### src/rtl/decodificador_display_pkg.sv
// rtl/decodificador_display_pkg.sv - shared tables for the 4-bit link decoder and hex display
// Contents: encoder/decoder nibble mappings, hex->segment patterns,
// segment bit indices a..g and the blank pattern.
package decodificador_display_pkg;

  // Segment bit positions inside the {g,f,e,d,c,b,a} bus
  localparam int SEG_A = 0;
  localparam int SEG_B = 1;
  localparam int SEG_C = 2;
  localparam int SEG_D = 3;
  localparam int SEG_E = 4;
  localparam int SEG_F = 5;
  localparam int SEG_G = 6;

  // Logical (active-high) blank; output polarity is applied at the top
  localparam logic [6:0] SEG_BLANK = 7'h00;

  // Encoder mapping data -> code, kept here so both ends of the link share one source
  function automatic logic [3:0] encode_nibble(input logic [3:0] data);
    logic [3:0] code;
    case (data)
      4'h0: code = 4'h5;
      4'h1: code = 4'hA;
      4'h2: code = 4'h1;
      4'h3: code = 4'hE;
      4'h4: code = 4'hB;
      4'h5: code = 4'h6;
      4'h6: code = 4'h4;
      4'h7: code = 4'hC;
      4'h8: code = 4'h9;
      4'h9: code = 4'hF;
      4'hA: code = 4'h3;
      4'hB: code = 4'h7;
      4'hC: code = 4'h0;
      4'hD: code = 4'h2;
      4'hE: code = 4'hD;
      default: code = 4'h8;
    endcase
    return code;
  endfunction

  // Exact inverse of encode_nibble: code -> data
  function automatic logic [3:0] decode_nibble(input logic [3:0] code);
    logic [3:0] data;
    case (code)
      4'h0: data = 4'hC;
      4'h1: data = 4'h2;
      4'h2: data = 4'hD;
      4'h3: data = 4'hA;
      4'h4: data = 4'h6;
      4'h5: data = 4'h0;
      4'h6: data = 4'h5;
      4'h7: data = 4'hB;
      4'h8: data = 4'hF;
      4'h9: data = 4'h8;
      4'hA: data = 4'h1;
      4'hB: data = 4'h4;
      4'hC: data = 4'h7;
      4'hD: data = 4'hE;
      4'hE: data = 4'h3;
      default: data = 4'h9;
    endcase
    return data;
  endfunction

  // Hex digit -> active-high {g,f,e,d,c,b,a}
  function automatic logic [6:0] hex_pattern(input logic [3:0] nib);
    logic [6:0] pat;
    case (nib)
      4'h0: pat = 7'h3F;
      4'h1: pat = 7'h06;
      4'h2: pat = 7'h5B;
      4'h3: pat = 7'h4F;
      4'h4: pat = 7'h66;
      4'h5: pat = 7'h6D;
      4'h6: pat = 7'h7D;
      4'h7: pat = 7'h07;
      4'h8: pat = 7'h7F;
      4'h9: pat = 7'h6F;
      4'hA: pat = 7'h77;
      4'hB: pat = 7'h7C;
      4'hC: pat = 7'h39;
      4'hD: pat = 7'h5E;
      4'hE: pat = 7'h79;
      default: pat = 7'h71;
    endcase
    return pat;
  endfunction

endpackage

### src/rtl/decodificador_display_hex_to_7seg.sv
// rtl/decodificador_display_hex_to_7seg.sv - combinational hex digit to 7-segment pattern
// Ports: i_nibble (digit value), i_valid (slot holds data), o_seg (active-high {g..a}, blank when invalid).
module hex_to_7seg
  import decodificador_display_pkg::*;
(
  input  logic [3:0] i_nibble,
  input  logic       i_valid,
  output logic [6:0] o_seg
);

  always_comb begin
    o_seg = SEG_BLANK;
    if (i_valid) begin
      o_seg = hex_pattern(i_nibble);
    end
  end

endmodule

### src/rtl/decodificador_display.sv
// rtl/decodificador_display.sv - link decoder with nibble history and multiplexed hex display
// Ports: clock, reset (sync, active-high), ready + S3..S0 (incoming code),
// A..D + data_valid (decoded nibble, 1-cycle pulse), seg {g..a}, an (one-hot digit enable).
// Build option DECODIFICADOR_SEG_ACTIVE_LOW_EN inverts seg and an for common-anode displays.
module decodificador_display #(
  parameter int DIGITS   = 4,
  parameter int SCAN_DIV = 50000
) (
  input  logic              clock,
  input  logic              reset,
  input  logic              ready,
  input  logic              S3,
  input  logic              S2,
  input  logic              S1,
  input  logic              S0,
  output logic              A,
  output logic              B,
  output logic              C,
  output logic              D,
  output logic              data_valid,
  output logic [6:0]        seg,
  output logic [DIGITS-1:0] an
);
  import decodificador_display_pkg::*;

  localparam int IDX_W = (DIGITS > 1) ? $clog2(DIGITS) : 1;
  localparam int CNT_W = $clog2(SCAN_DIV);
  localparam logic [DIGITS-1:0] AN_SLOT0 = DIGITS'(1);

`ifdef DECODIFICADOR_SEG_ACTIVE_LOW_EN
  localparam logic [6:0]        SEG_POL_MASK = 7'h7F;
  localparam logic [DIGITS-1:0] AN_POL_MASK  = '1;
`else
  localparam logic [6:0]        SEG_POL_MASK = 7'h00;
  localparam logic [DIGITS-1:0] AN_POL_MASK  = '0;
`endif

  logic [3:0]        r_data;
  logic              r_data_valid;
  logic [3:0]        r_slot_val [DIGITS];
  logic [DIGITS-1:0] r_slot_vld;
  logic [CNT_W-1:0]  r_scan_cnt;
  logic [IDX_W-1:0]  r_idx;
  logic [6:0]        r_seg;
  logic [DIGITS-1:0] r_an;

  logic [3:0]        w_code;
  logic [3:0]        w_dec;
  logic              w_cnt_tc;
  logic [IDX_W-1:0]  w_idx_next;
  logic [DIGITS-1:0] w_an_next;
  logic [6:0]        w_seg_next;

  assign w_code = {S3, S2, S1, S0};
  assign w_dec  = decode_nibble(w_code);

  always_comb begin
    w_cnt_tc   = (r_scan_cnt == CNT_W'(SCAN_DIV - 1));
    w_idx_next = r_idx;
    if (w_cnt_tc) begin
      w_idx_next = (r_idx == IDX_W'(DIGITS - 1)) ? '0 : r_idx + 1'b1;
    end
  end

  always_comb begin
    w_an_next = '0;
    for (int k = 0; k < DIGITS; k++) begin
      w_an_next[k] = (w_idx_next == IDX_W'(k));
    end
  end

  // an and seg both come from the upcoming index so they switch together.
  // The slot read here is the pre-shift buffer; a capture on this edge
  // only becomes visible on the following edge.
  hex_to_7seg u_hex_to_7seg (
    .i_nibble (r_slot_val[w_idx_next]),
    .i_valid  (r_slot_vld[w_idx_next]),
    .o_seg    (w_seg_next)
  );

  always_ff @(posedge clock) begin
    if (reset) begin
      r_data       <= '0;
      r_data_valid <= 1'b0;
      r_slot_vld   <= '0;
      for (int k = 0; k < DIGITS; k++) begin
        r_slot_val[k] <= '0;
      end
      r_scan_cnt   <= '0;
      r_idx        <= '0;
      r_seg        <= SEG_BLANK ^ SEG_POL_MASK;
      r_an         <= AN_SLOT0 ^ AN_POL_MASK;
    end else begin
      r_data_valid <= ready;
      if (ready) begin
        r_data <= w_dec;
        for (int k = DIGITS - 1; k > 0; k--) begin
          r_slot_val[k] <= r_slot_val[k-1];
          r_slot_vld[k] <= r_slot_vld[k-1];
        end
        r_slot_val[0] <= w_dec;
        r_slot_vld[0] <= 1'b1;
      end
      r_scan_cnt <= w_cnt_tc ? '0 : r_scan_cnt + 1'b1;
      r_idx      <= w_idx_next;
      r_seg      <= w_seg_next ^ SEG_POL_MASK;
      r_an       <= w_an_next ^ AN_POL_MASK;
    end
  end

  assign {A, B, C, D} = r_data;
  assign data_valid   = r_data_valid;
  assign seg          = r_seg;
  assign an           = r_an;

endmodule

### config.mk
export PLATFORM = ihp-sg13g2
export DESIGN_NAME = decodificador_display
export DESIGN_NICKNAME = d
export VERILOG_FILES = /design/src/rtl/decodificador_display_pkg.sv /design/src/rtl/decodificador_display_hex_to_7seg.sv /design/src/rtl/decodificador_display.sv
export SDC_FILE = /design/constraint.sdc
export NUM_CORES = 1
export LEC_CHECK = 0
export BUFFER_PORTS_ARGS = -buffer_cell sg13g2_buf_2
export CAP_MARGIN = 20
export CORE_MARGIN = 24
export CORE_UTILIZATION = 30
export CTS_CLUSTER_DIAMETER = 40
export DETAILED_ROUTE_END_ITERATION = 7
export GPL_ROUTABILITY_DRIVEN = 0
export GPL_TIMING_DRIVEN = 0
export SLEW_MARGIN = 20
export SYNTH_ARGS = -nofsm -noshare
export SYNTH_HDL_FRONTEND = slang
export SYNTH_SLANG_ARGS = --single-unit
### constraint.sdc
create_clock -name clock -period 3.28 [get_ports clock]
set_input_delay 0.164 -clock clock [delete_from_list [all_inputs] [get_ports clock]]
set_output_delay 0.164 -clock clock [all_outputs]
set_load 0.05 [all_outputs]
After elaboration in Yosys (flattened, before gate mapping)
Memories as Yosys holds them, arrays and structs flattened. A register that Yosys moved wholly into a read port is not among the register bits.
Cells that the tools add are included.
{ "classes": {"n_addsub": 2, "mul": 0, "div_mod_pow": 0, "magnitude_cmp": 1, "n_eq_ne": 5, "shift": 0, "muxes": 13, "n_bitwise": 5, "n_reduce_logical": 3} }
{ "op_table": {"columns": ["cell", "n"], "rows": [
  ["$add A16 B1 Y16 const B", 1],
  ["$eq A16 B16 Y1 const B", 1],
  ["$mux W4", 4],
  ["$eq A2 B2 Y1 const B", 3],
  ["$mux W1", 6],
  ["$mux W2", 2],
  ["$or A1 B1 Y1", 4],
  ["$reduce_or A2 Y1", 2],
  ["$lt A2 B3 Y1 const B", 1],
  ["$add A2 B1 Y2 const B", 1],
  ["$bmux W1 S2", 1],
  ["$eq A2 B1 Y1 const B", 1],
  ["$logic_not A2 Y1", 1],
  ["$not A1 Y1", 1]
]} }
{ "totals": {"ff_bits": 31, "latchBits": 0, "ramBits": 16, "mem_bits_ro": 176, "output_inout_bits": 16, "memories": 3} }
{ "mem_list": {"columns": ["name", "words", "width", "read_ports", "rd_ports_with_merged_regs", "wr", "line", "rtl"], "rows": [
  ["(no name shown)", 16, 7, 1, 1, 0, "decodificador_display_pkg.sv:69", "case (nib)"],
  ["(no name shown)", 16, 4, 1, 0, 0, "decodificador_display_pkg.sv:45", "case (code)"],
  ["r_slot_val", 4, 4, 4, 0, 4, "decodificador_display.sv:40", "logic [3:0] r_slot_val [DIGITS];"]
]} }

Longest topological paths before layout
Gate-level depths: netlist (run 1).
{ "logic_depth": {"ltp_word": 7, "mapped_depth": 9, "mapped_depth_nobuf": 8} }

By module
Synthesis (run 1) repeated with hierarchy kept, for this count alone.
{ "unflattened": {"cells_unflattened": 290, "hier_area_um2": 4902.5} }
{ "by_module_without_submodules": {"columns": ["module", "instances", "cells_per_inst", "area_each_um2", "seq_area_each_um2"], "rows": [
  ["decodificador_display", 1, 251, 4483.4, 2645.4],
  ["hex_to_7seg", 1, 39, 419.1, 0.0]
]} }

Worst setup path before layout (run 1)
No wires, ideal clock.
{ "synth_path": {"kind": "register to register", "from": "reg r_scan_cnt[0]", "to": "reg r_seg[0], in the netlist seg[0]", "setup_time_ns": 0.133, "arrival_time_ns": 1.567, "setup_slack_ns": 1.580, "path_stages_with_launch": 10, "path_buffers": 1, "path_cell_list": "dfrbpq_1 -> nand4_1 -> or4_1 -> nor2_2 -> mux2_1 -> a221oi_1 -> buf_4 -> nand3b_1 -> o21ai_1 -> a221oi_1"} }
{ "synth_between": {"elab_chain_cells": 6, "word_cells_on_any_way": 7} }
{ "synth_lines": {"columns": ["item", "line", "rtl"], "rows": [
  ["start, declared", "decodificador_display.sv:42", "logic [CNT_W-1:0] r_scan_cnt;"],
  ["start signal, assigned", "decodificador_display.sv:104", "r_scan_cnt <= w_cnt_tc ? '0 : r_scan_cnt + 1'b1;"],
  ["$eq A16 B16 Y1 (*)", "decodificador_display.sv:58", "w_cnt_tc = (r_scan_cnt == CNT_W'(SCAN_DIV - 1));"],
  ["$mux W2 (*)", "decodificador_display.sv:60", "if (w_cnt_tc) begin"],
  ["$bmux W1 S2", "decodificador_display.sv:77", ".i_valid (r_slot_vld[w_idx_next]),"],
  ["$mux W1 (implied by the code)", "decodificador_display.sv:77", null],
  ["$not A1 Y1 (no source line)", null, null],
  ["$reduce_or A2 Y1 (no source line)", null, null],
  ["end, declared", "decodificador_display.sv:44", "logic [6:0] r_seg;"]
]} }
Mark *: on every way between the ends. The rest lies on a longest branch, timed or not. The select of a mux whose other input is x is not followed.
A chain may end at the register's enable or synchronous reset.

Final worst setup path (run 1)
Ends and elaborated chain as after synthesis.

==> flow_metrics.env, run 1 <==
export IMPL_grt_pass1_vias=2187
export IMPL_worst_endpoint_required_ps=3380
export IMPL_crit_arrival_ps=2290
export IMPL_final_layout_size_suffix_gt1_share_pct=9.893
export IMPL_cp_num_buf_inv=2
export IMPL_final_core_occ_pct=36.66
export IMPL_netlist_top_cells_area="dfrbpq_1 55%, a21oi_1 4.9%, nor2_1 4.7%"
export IMPL_r2r_cells=10
export IMPL_synth_top_cells_by_count="54 x dfrbpq_1, 31 x nor2_1, 30 x nand2_1"
export IMPL_antenna_found_initial=0
export IMPL_rows=32
export IMPL_avgRoutedWirePerCell_um=19.64
export IMPL_timing_final_crit_share_pct=66.60
export IMPL_ant_nets=0
export IMPL_worst_setup_path_type="flip-flop to flip-flop"
export IMPL_hold_path_class="input pin to flip-flop"
export IMPL_critical_path_launch_point_type="flip-flop"
export IMPL_flow_area_growth_from_synthesis_pct=16.30
export IMPL_worst_path_stages=10
export IMPL_synth_area_leader_cell="dfrbpq_1"
export IMPL_clock_tree_htree_level_count=3
export IMPL_maxCapViolations=0
export IMPL_cts_max_path_buffers=2
export IMPL_dieWidth_um=174.9
export IMPL_worst_slew_pin_slew_ps=415.2
export IMPL_detail_route_wirelength_um=7346
export IMPL_critical_path_startpoint="r_scan_cnt[0]$_SDFF_PP0_"
export IMPL_timing_critical_path_slowest_cell_delay_ps=430
export IMPL_nets=381
export IMPL_critPathCaptureType="flip-flop"
export IMPL_pre_cts_slack_ps=1109
export IMPL_coreArea_um2=15330
export IMPL_post_cts_resized_instances=0
export IMPL_first_pass_iters=4
export IMPL_maxSlewViolCount=0
export IMPL_cts_reportedPaths_clkPinSlew_ps=50
export IMPL_num_tap_cells=0
export IMPL_globalRouteTotalUtil_pct=3.547
export IMPL_min_path_cells=3
export IMPL_synth_largest_type_area_fraction_pct=54.75
export IMPL_grt_overflow_total=0
export IMPL_crit_family="simple AND/OR/NAND/NOR gates"
export IMPL_drcViolationCount=0
export IMPL_synth_top_flop_cell="dfrbpq_1"
export IMPL_ir_worst_vdd_mv=1.641
export IMPL_setup_ws_ps=1095
export IMPL_initial_utilization_pct=31.52
export IMPL_drv_fanout=0
export IMPL_power_density_cell_area_nw_per_um2=223.0
export IMPL_avgSynthCellArea_um2=17.32
export IMPL_design_portCount=23
export IMPL_series_of_cell_instances_along_the_critical_path="nand4_1 > or4_1 > nor2_2 > xor2_1 > a221oi_1 > buf_4 > buf_1 > nand3b_1 > o21ai_1 > a221oi_1"
export IMPL_run_status="complete, no violations"
export IMPL_detailed_place_hpwl_um=5724
export IMPL_worstReg2RegStart="r_scan_cnt[0]$_SDFF_PP0_"
export IMPL_port_buffers=20
export IMPL_timing_final_hold_violations=0
export IMPL_finalWorstPathRequiredPeriod_ps=2185
export IMPL_number_of_unique_standard_cell_types_used_by_synthesis=35
export IMPL_cts_sinks=54
export IMPL_synth_most_common_cell="dfrbpq_1"
export IMPL_worstHoldStart="ready"
export IMPL_grt_first_pass_wirelength_um=12560
export IMPL_dieArea_um2=30590
export IMPL_cellLeakagePower_uw=0.6201
export IMPL_fin_setup_tns_ps=0
export IMPL_hold_buffers=0
export IMPL_die_height_um=174.9
export IMPL_setup_violations_final=0
export IMPL_path_common_cell="a221oi_1"
export IMPL_timing_fmax_mhz=457.8
export IMPL_antenna_cells_inserted=0
export IMPL_rsz0062_at_grt="no"
export IMPL_post_drt_via_cell_ratio=5.374
export IMPL_busiest_metal_layer_after_global_routing="Metal2"
export IMPL_worst_path_max_delay_cell="a221oi_1"
export IMPL_num_vias=2010
export IMPL_cts_tree="built"
export IMPL_setup_reg_to_reg_worst_slack_ps=1100
export IMPL_clockRootBuffer="buf_4"
export IMPL_synthesis_instances=279
export IMPL_drt_initial_drc_count=129
export IMPL_cts_post_setup_buffers_inserted=0
export IMPL_grt_util_metal2_pct=8.185
export IMPL_synth_ff_latch_count=54
export IMPL_grt_max_degree=9
export IMPL_post_route_skew_ps=6.920
export IMPL_worst_skew_pair_late_latency_ps=230
export IMPL_grt_metal4_usage_pct=0
export IMPL_worst_path_max_fanout=8
export IMPL_synthesis_area_um2=4832
export IMPL_synth_seq_area_share_pct=54.75
export IMPL_worst_slew_margin_rel_pct=83.44
export IMPL_tritoncts_num_buffers=9
export IMPL_grt_use_metal3_pct=6.196
export IMPL_number_of_warnings_reported_in_the_yosys_synthesis_log=1
state kept, by name (all words and copies together), names as in the netlist:
signal / count
an: 4
r_slot_val: 16
r_idx: 2
r_scan_cnt: 16
r_slot_vld: 4
data_valid: 1
r_data: 4
seg: 7
layout make-up:
class                   count  area (um2)
plain buffers              15       141.5
clock buffers               9       130.6
clock inverters             2       10.89
fillers                   999        9709
inverters                  13       70.76
multi-input cells         196        1967
flip-flops and latches     54        2645
tie cells                  54       391.9
repair buffers             31       261.3
kinds of logic after synthesis:
group / after synthesis / share of synthesized area (%)
simple gates: 123 / 21.67
flops: 54 / 54.75
compound gates: 48 / 10.59
buf+inv: 28 / 4.394
xor+xnor: 18 / 5.408
mux: 7 / 3.042
other cells: 1 / 0.1502
cells in the final DEF (no fill, tap or decap), types with 11 or more instances in the layout:
cell type   n
buf_2      21
nor2_1     31
a21oi_1    26
nand2b_1   20
inv_1      15
buf_1      22
dfrbpq_1   54
nor2b_1    14
nand2_1    30
buf_4      11
tiehi      54
report_power, final:
part / switching [uW] / internal (uW)
registers: 7.98 / 909
logic: 58.9 / 37.4
clock network: 136 / 103
total: 203 / 1050
worst paths after layout:
path | endpoint
setup / recovery | seg[0]$_SDFF_PP0_
hold / removal | r_slot_val[2][3]$_SDFFCE_PN0P_
setup reg to reg | seg[0]$_SDFF_PP0_
hold reg to reg | r_slot_val[3][0]$_SDFFCE_PN0P_
layer usage:
| layer | up-vias | routed length (um) | part of all wire [%] |
|---|---|---|---|
| Metal3 | 28 | 3557 | 48 |
| Metal5 | - | 0 | 0 |
| Metal1 | 1106 | - | - |
| Metal4 | 0 | 152 | 2.1 |
| Metal2 | 876 | 3636 | 49 |
worst reg2reg max path, stage by stage, from the launching register on:
cell and delay, ps:
dfrbpq_1 230, nand4_1 180, or4_1 270, nor2_2 110, xor2_1 210, a221oi_1 430, buf_4 220, buf_1 160
nand3b_1 120, o21ai_1 60, a221oi_1 90
metrics by stage:
stage               cells  power [uW]  cell area [um2]  hold slack, ps
floorplan             332       999.2             5216           275.9
CTS                   374        1264             5619           207.3
global route          374        1302             5619           202.8
global placement      352        1020             5398           282.1
detailed placement    363        1026             5478           290.9
finish                374        1253             5619           213.5
Note: power is estimated with default switching activity, not from simulation.
==> inputs of run 2 (changes only) <==
ABC_AREA = 1   (was default)
clock period = 2.1 ns   (was 3.28 ns; I/O delays follow)
==> flow_metrics.env, run 2 <==
export IMPL_run_status="complete, no violations"
export IMPL_worst_path_max_delay_cell="dfrbpq_1"
export IMPL_final_common_cell="nand2_1"
export IMPL_rsz0062_at_grt="no"
export IMPL_grt_first_pass_wirelength_um=13310
export IMPL_ant_nets=0
export IMPL_antenna_cells_inserted=0
export IMPL_cts_max_path_buffers=2
export IMPL_crit_arrival_ps=1990
export IMPL_cp_num_buf_inv=5
export IMPL_dieWidth_um=174.5
export IMPL_synth_top_flop_cell="dfrbpq_1"
export IMPL_post_route_skew_ps=4.464
export IMPL_number_of_warnings_reported_in_the_yosys_synthesis_log=1
export IMPL_nets=434
export IMPL_timing_final_hold_violations=0
export IMPL_maxCapViolations=0
export IMPL_synthesis_area_um2=4801
export IMPL_synth_seq_area_share_pct=55.10
export IMPL_crit_family="simple AND/OR/NAND/NOR gates"
export IMPL_port_buffers=22
export IMPL_clock_tree_htree_level_count=3
export IMPL_timing_critical_path_slowest_cell_delay_ps=220
export IMPL_tritoncts_num_buffers=9
export IMPL_num_tap_cells=0
export IMPL_synthesis_instances=328
export IMPL_synth_area_leader_cell="dfrbpq_1"
export IMPL_worst_slew_pin_slew_ps=333.2
export IMPL_final_layout_size_suffix_gt1_share_pct=10.77
export IMPL_first_pass_iters=4
export IMPL_path_common_cell="nor2_2"
export IMPL_globalRouteTotalUtil_pct=3.723
export IMPL_post_drt_via_cell_ratio=5.190
export IMPL_grt_util_metal2_pct=8.893
export IMPL_cts_tree="built"
export IMPL_fin_setup_tns_ps=0
export IMPL_synth_top_cells_by_count="61 x nand2_1, 54 x dfrbpq_1, 47 x inv_1"
export IMPL_antenna_found_initial=0
export IMPL_finalWorstPathRequiredPeriod_ps=1867
export IMPL_grt_metal4_usage_pct=0
export IMPL_grt_max_degree=9
export IMPL_metal3WireLength_um=3789
export IMPL_cts_sinks=54
export IMPL_maxSlewViolCount=0
export IMPL_grt_use_metal3_pct=6.268
export IMPL_power_density_cell_area_nw_per_um2=345.1
export IMPL_series_of_cell_instances_along_the_critical_path="nand3_1 > nor2_2 > inv_2 > nor2_2 > xnor2_1 > buf_4 > nor2b_1 > nand2_1 > nor2b_1 > buf_4 > buf_2 > inv_4 > nand2_2 > nand2_2 > nand2_1 > nor2_2 > nor2b_2"
export IMPL_avgRoutedWirePerCell_um=18.77
export IMPL_timing_final_crit_share_pct=88.92
export IMPL_timing_fmax_mhz=535.5
export IMPL_nFillCells=1008
export IMPL_regArea_um2=2645
export IMPL_worst_endpoint_required_ps=2230
export IMPL_number_of_unique_standard_cell_types_used_by_synthesis=22
export IMPL_metal4_length_um=55
export IMPL_flow_area_growth_from_synthesis_pct=17.35
export IMPL_rows=32
export IMPL_worst_slew_margin_rel_pct=86.71
export IMPL_drv_fanout=0
export IMPL_mostFrequentLayoutCells="60 x nand2_1, 54 x dfrbpq_1, 54 x tiehi, 49 x inv_1, 42 x nor2_1"
export IMPL_cellLeakagePower_uw=0.6153
export IMPL_ir_worst_vdd_mv=3.988
export IMPL_setup_reg_to_reg_worst_slack_ps=230
export IMPL_setup_ws_ps=232.7
export IMPL_dieArea_um2=30450
export IMPL_worst_skew_pair_late_latency_ps=230
export IMPL_hold_path_class="input pin to flip-flop"
export IMPL_critPathCaptureType="flip-flop"
export IMPL_grt_overflow_total=0
export IMPL_pre_cts_slack_ps=94.84
export IMPL_detail_route_wirelength_um=8016
export IMPL_die_height_um=174.5
export IMPL_critical_path_launch_point_type="flip-flop"
export IMPL_synth_most_common_cell="nand2_1"
export IMPL_clockRootBuffer="buf_4"
export IMPL_setup_violations_final=0
export IMPL_synth_ff_latch_count=54
export IMPL_busiest_metal_layer_after_global_routing="Metal2"
export IMPL_netlist_top_cells_area="dfrbpq_1 55%, nand2_1 9.2%, nor2_1 6.3%"
export IMPL_worst_setup_path_type="flip-flop to flip-flop"
export IMPL_coreArea_um2=15270
export IMPL_grt_pass1_vias=2230
export IMPL_final_core_occ_pct=36.89
export IMPL_drcViolationCount=0
export IMPL_design_portCount=23
export IMPL_drt_initial_drc_count=110
export IMPL_detailed_place_hpwl_um=6226
export IMPL_cts_reportedPaths_clkPinSlew_ps=50
export IMPL_multi_input_area_um2=1827
export IMPL_worst_path_max_fanout=8
export IMPL_hold_slack_ps=70.30
export IMPL_avgSynthCellArea_um2=14.64
export IMPL_synth_largest_type_area_fraction_pct=55.10
export IMPL_initial_utilization_pct=31.44
export IMPL_num_vias=2216
export IMPL_wirelength_metal2_um=4168
run 2: final cells by class:
| class | instances | area share [%] |
|---|---|---|
| flip-flops and latches | 54 | 46.96 |
| multi-input cells | 218 | 32.43 |
| tie cells | 54 | 6.957 |
| repair buffers | 35 | 5.378 |
| inverters | 50 | 4.992 |
| clock buffers | 9 | 2.319 |
| plain buffers | 5 | 0.7729 |
| clock inverters | 2 | 0.1932 |
run 2: where the power goes:
group / total, uW / internal, uW / switching [uW]
logic: 138 / 39.3 / 98.2
registers: 1430 / 1420 / 9.61
clock network: 377 / 161 / 215
total: 1940 / 1620 / 323
run 2: final timing paths:
check,startpoint,to,depth (start not counted)
hold reg to reg,r_slot_val[0][3]$_SDFFCE_PN0P_,r_slot_val[1][3]$_SDFFCE_PN0P_,2
setup / recovery,r_scan_cnt[0]$_SDFF_PP0_,seg[1]$_SDFF_PP0_,17
hold / removal,ready,r_slot_vld[0]$_SDFFE_PP0P_,3
setup reg to reg,r_scan_cnt[0]$_SDFF_PP0_,seg[1]$_SDFF_PP0_,17
run 2: repair_timing:
item | 4_1_cts | 5_1_grt
endpoints found under the setup margin | 0 | 7
hold buffers | 0 | 0
resized for setup | 0 | 4
setup buffers | 0 | 6
hold endpoints to repair | 0 | 0
run 2: routing by layer:
metal	vias up	share of wire, %
Metal5	-	0.037
Metal2	957	52
Metal1	1233	-
Metal3	24	47
Metal4	2	0.69
run 2: worst min-delay path: cells and delay by family:
| family | cells | cell delay, ps |
|---|---|---|
| buffers and inverters | 2 | 100 |
| AOI/OAI and AO/OA | 1 | 60 |
run 2: stage by stage:
| stage | instance area (um2) | std cells | total power, uW |
|---|---|---|---|
| 2_1_floorplan | 5186 | 381 | 1543 |
| 3_3_place_gp | 5385 | 403 | 1578 |
| 3_5_place_dp | 5436 | 410 | 1585 |
| 4_1_cts | 5577 | 421 | 1959 |
| 5_1_grt | 5634 | 427 | 2017 |
| 6_report | 5634 | 427 | 1944 |
run 2: cells by family after synthesis:
kind of cell              count (synthesis)  synth area share, %
other                                     1               0.1512
AOI/OAI and AO/OA                        45                8.578
DFF                                      54                55.10
and+or+nand+nor                         172                29.10
xor gates and xnor gates                  1               0.3023
buffers and inverters                    55                6.765
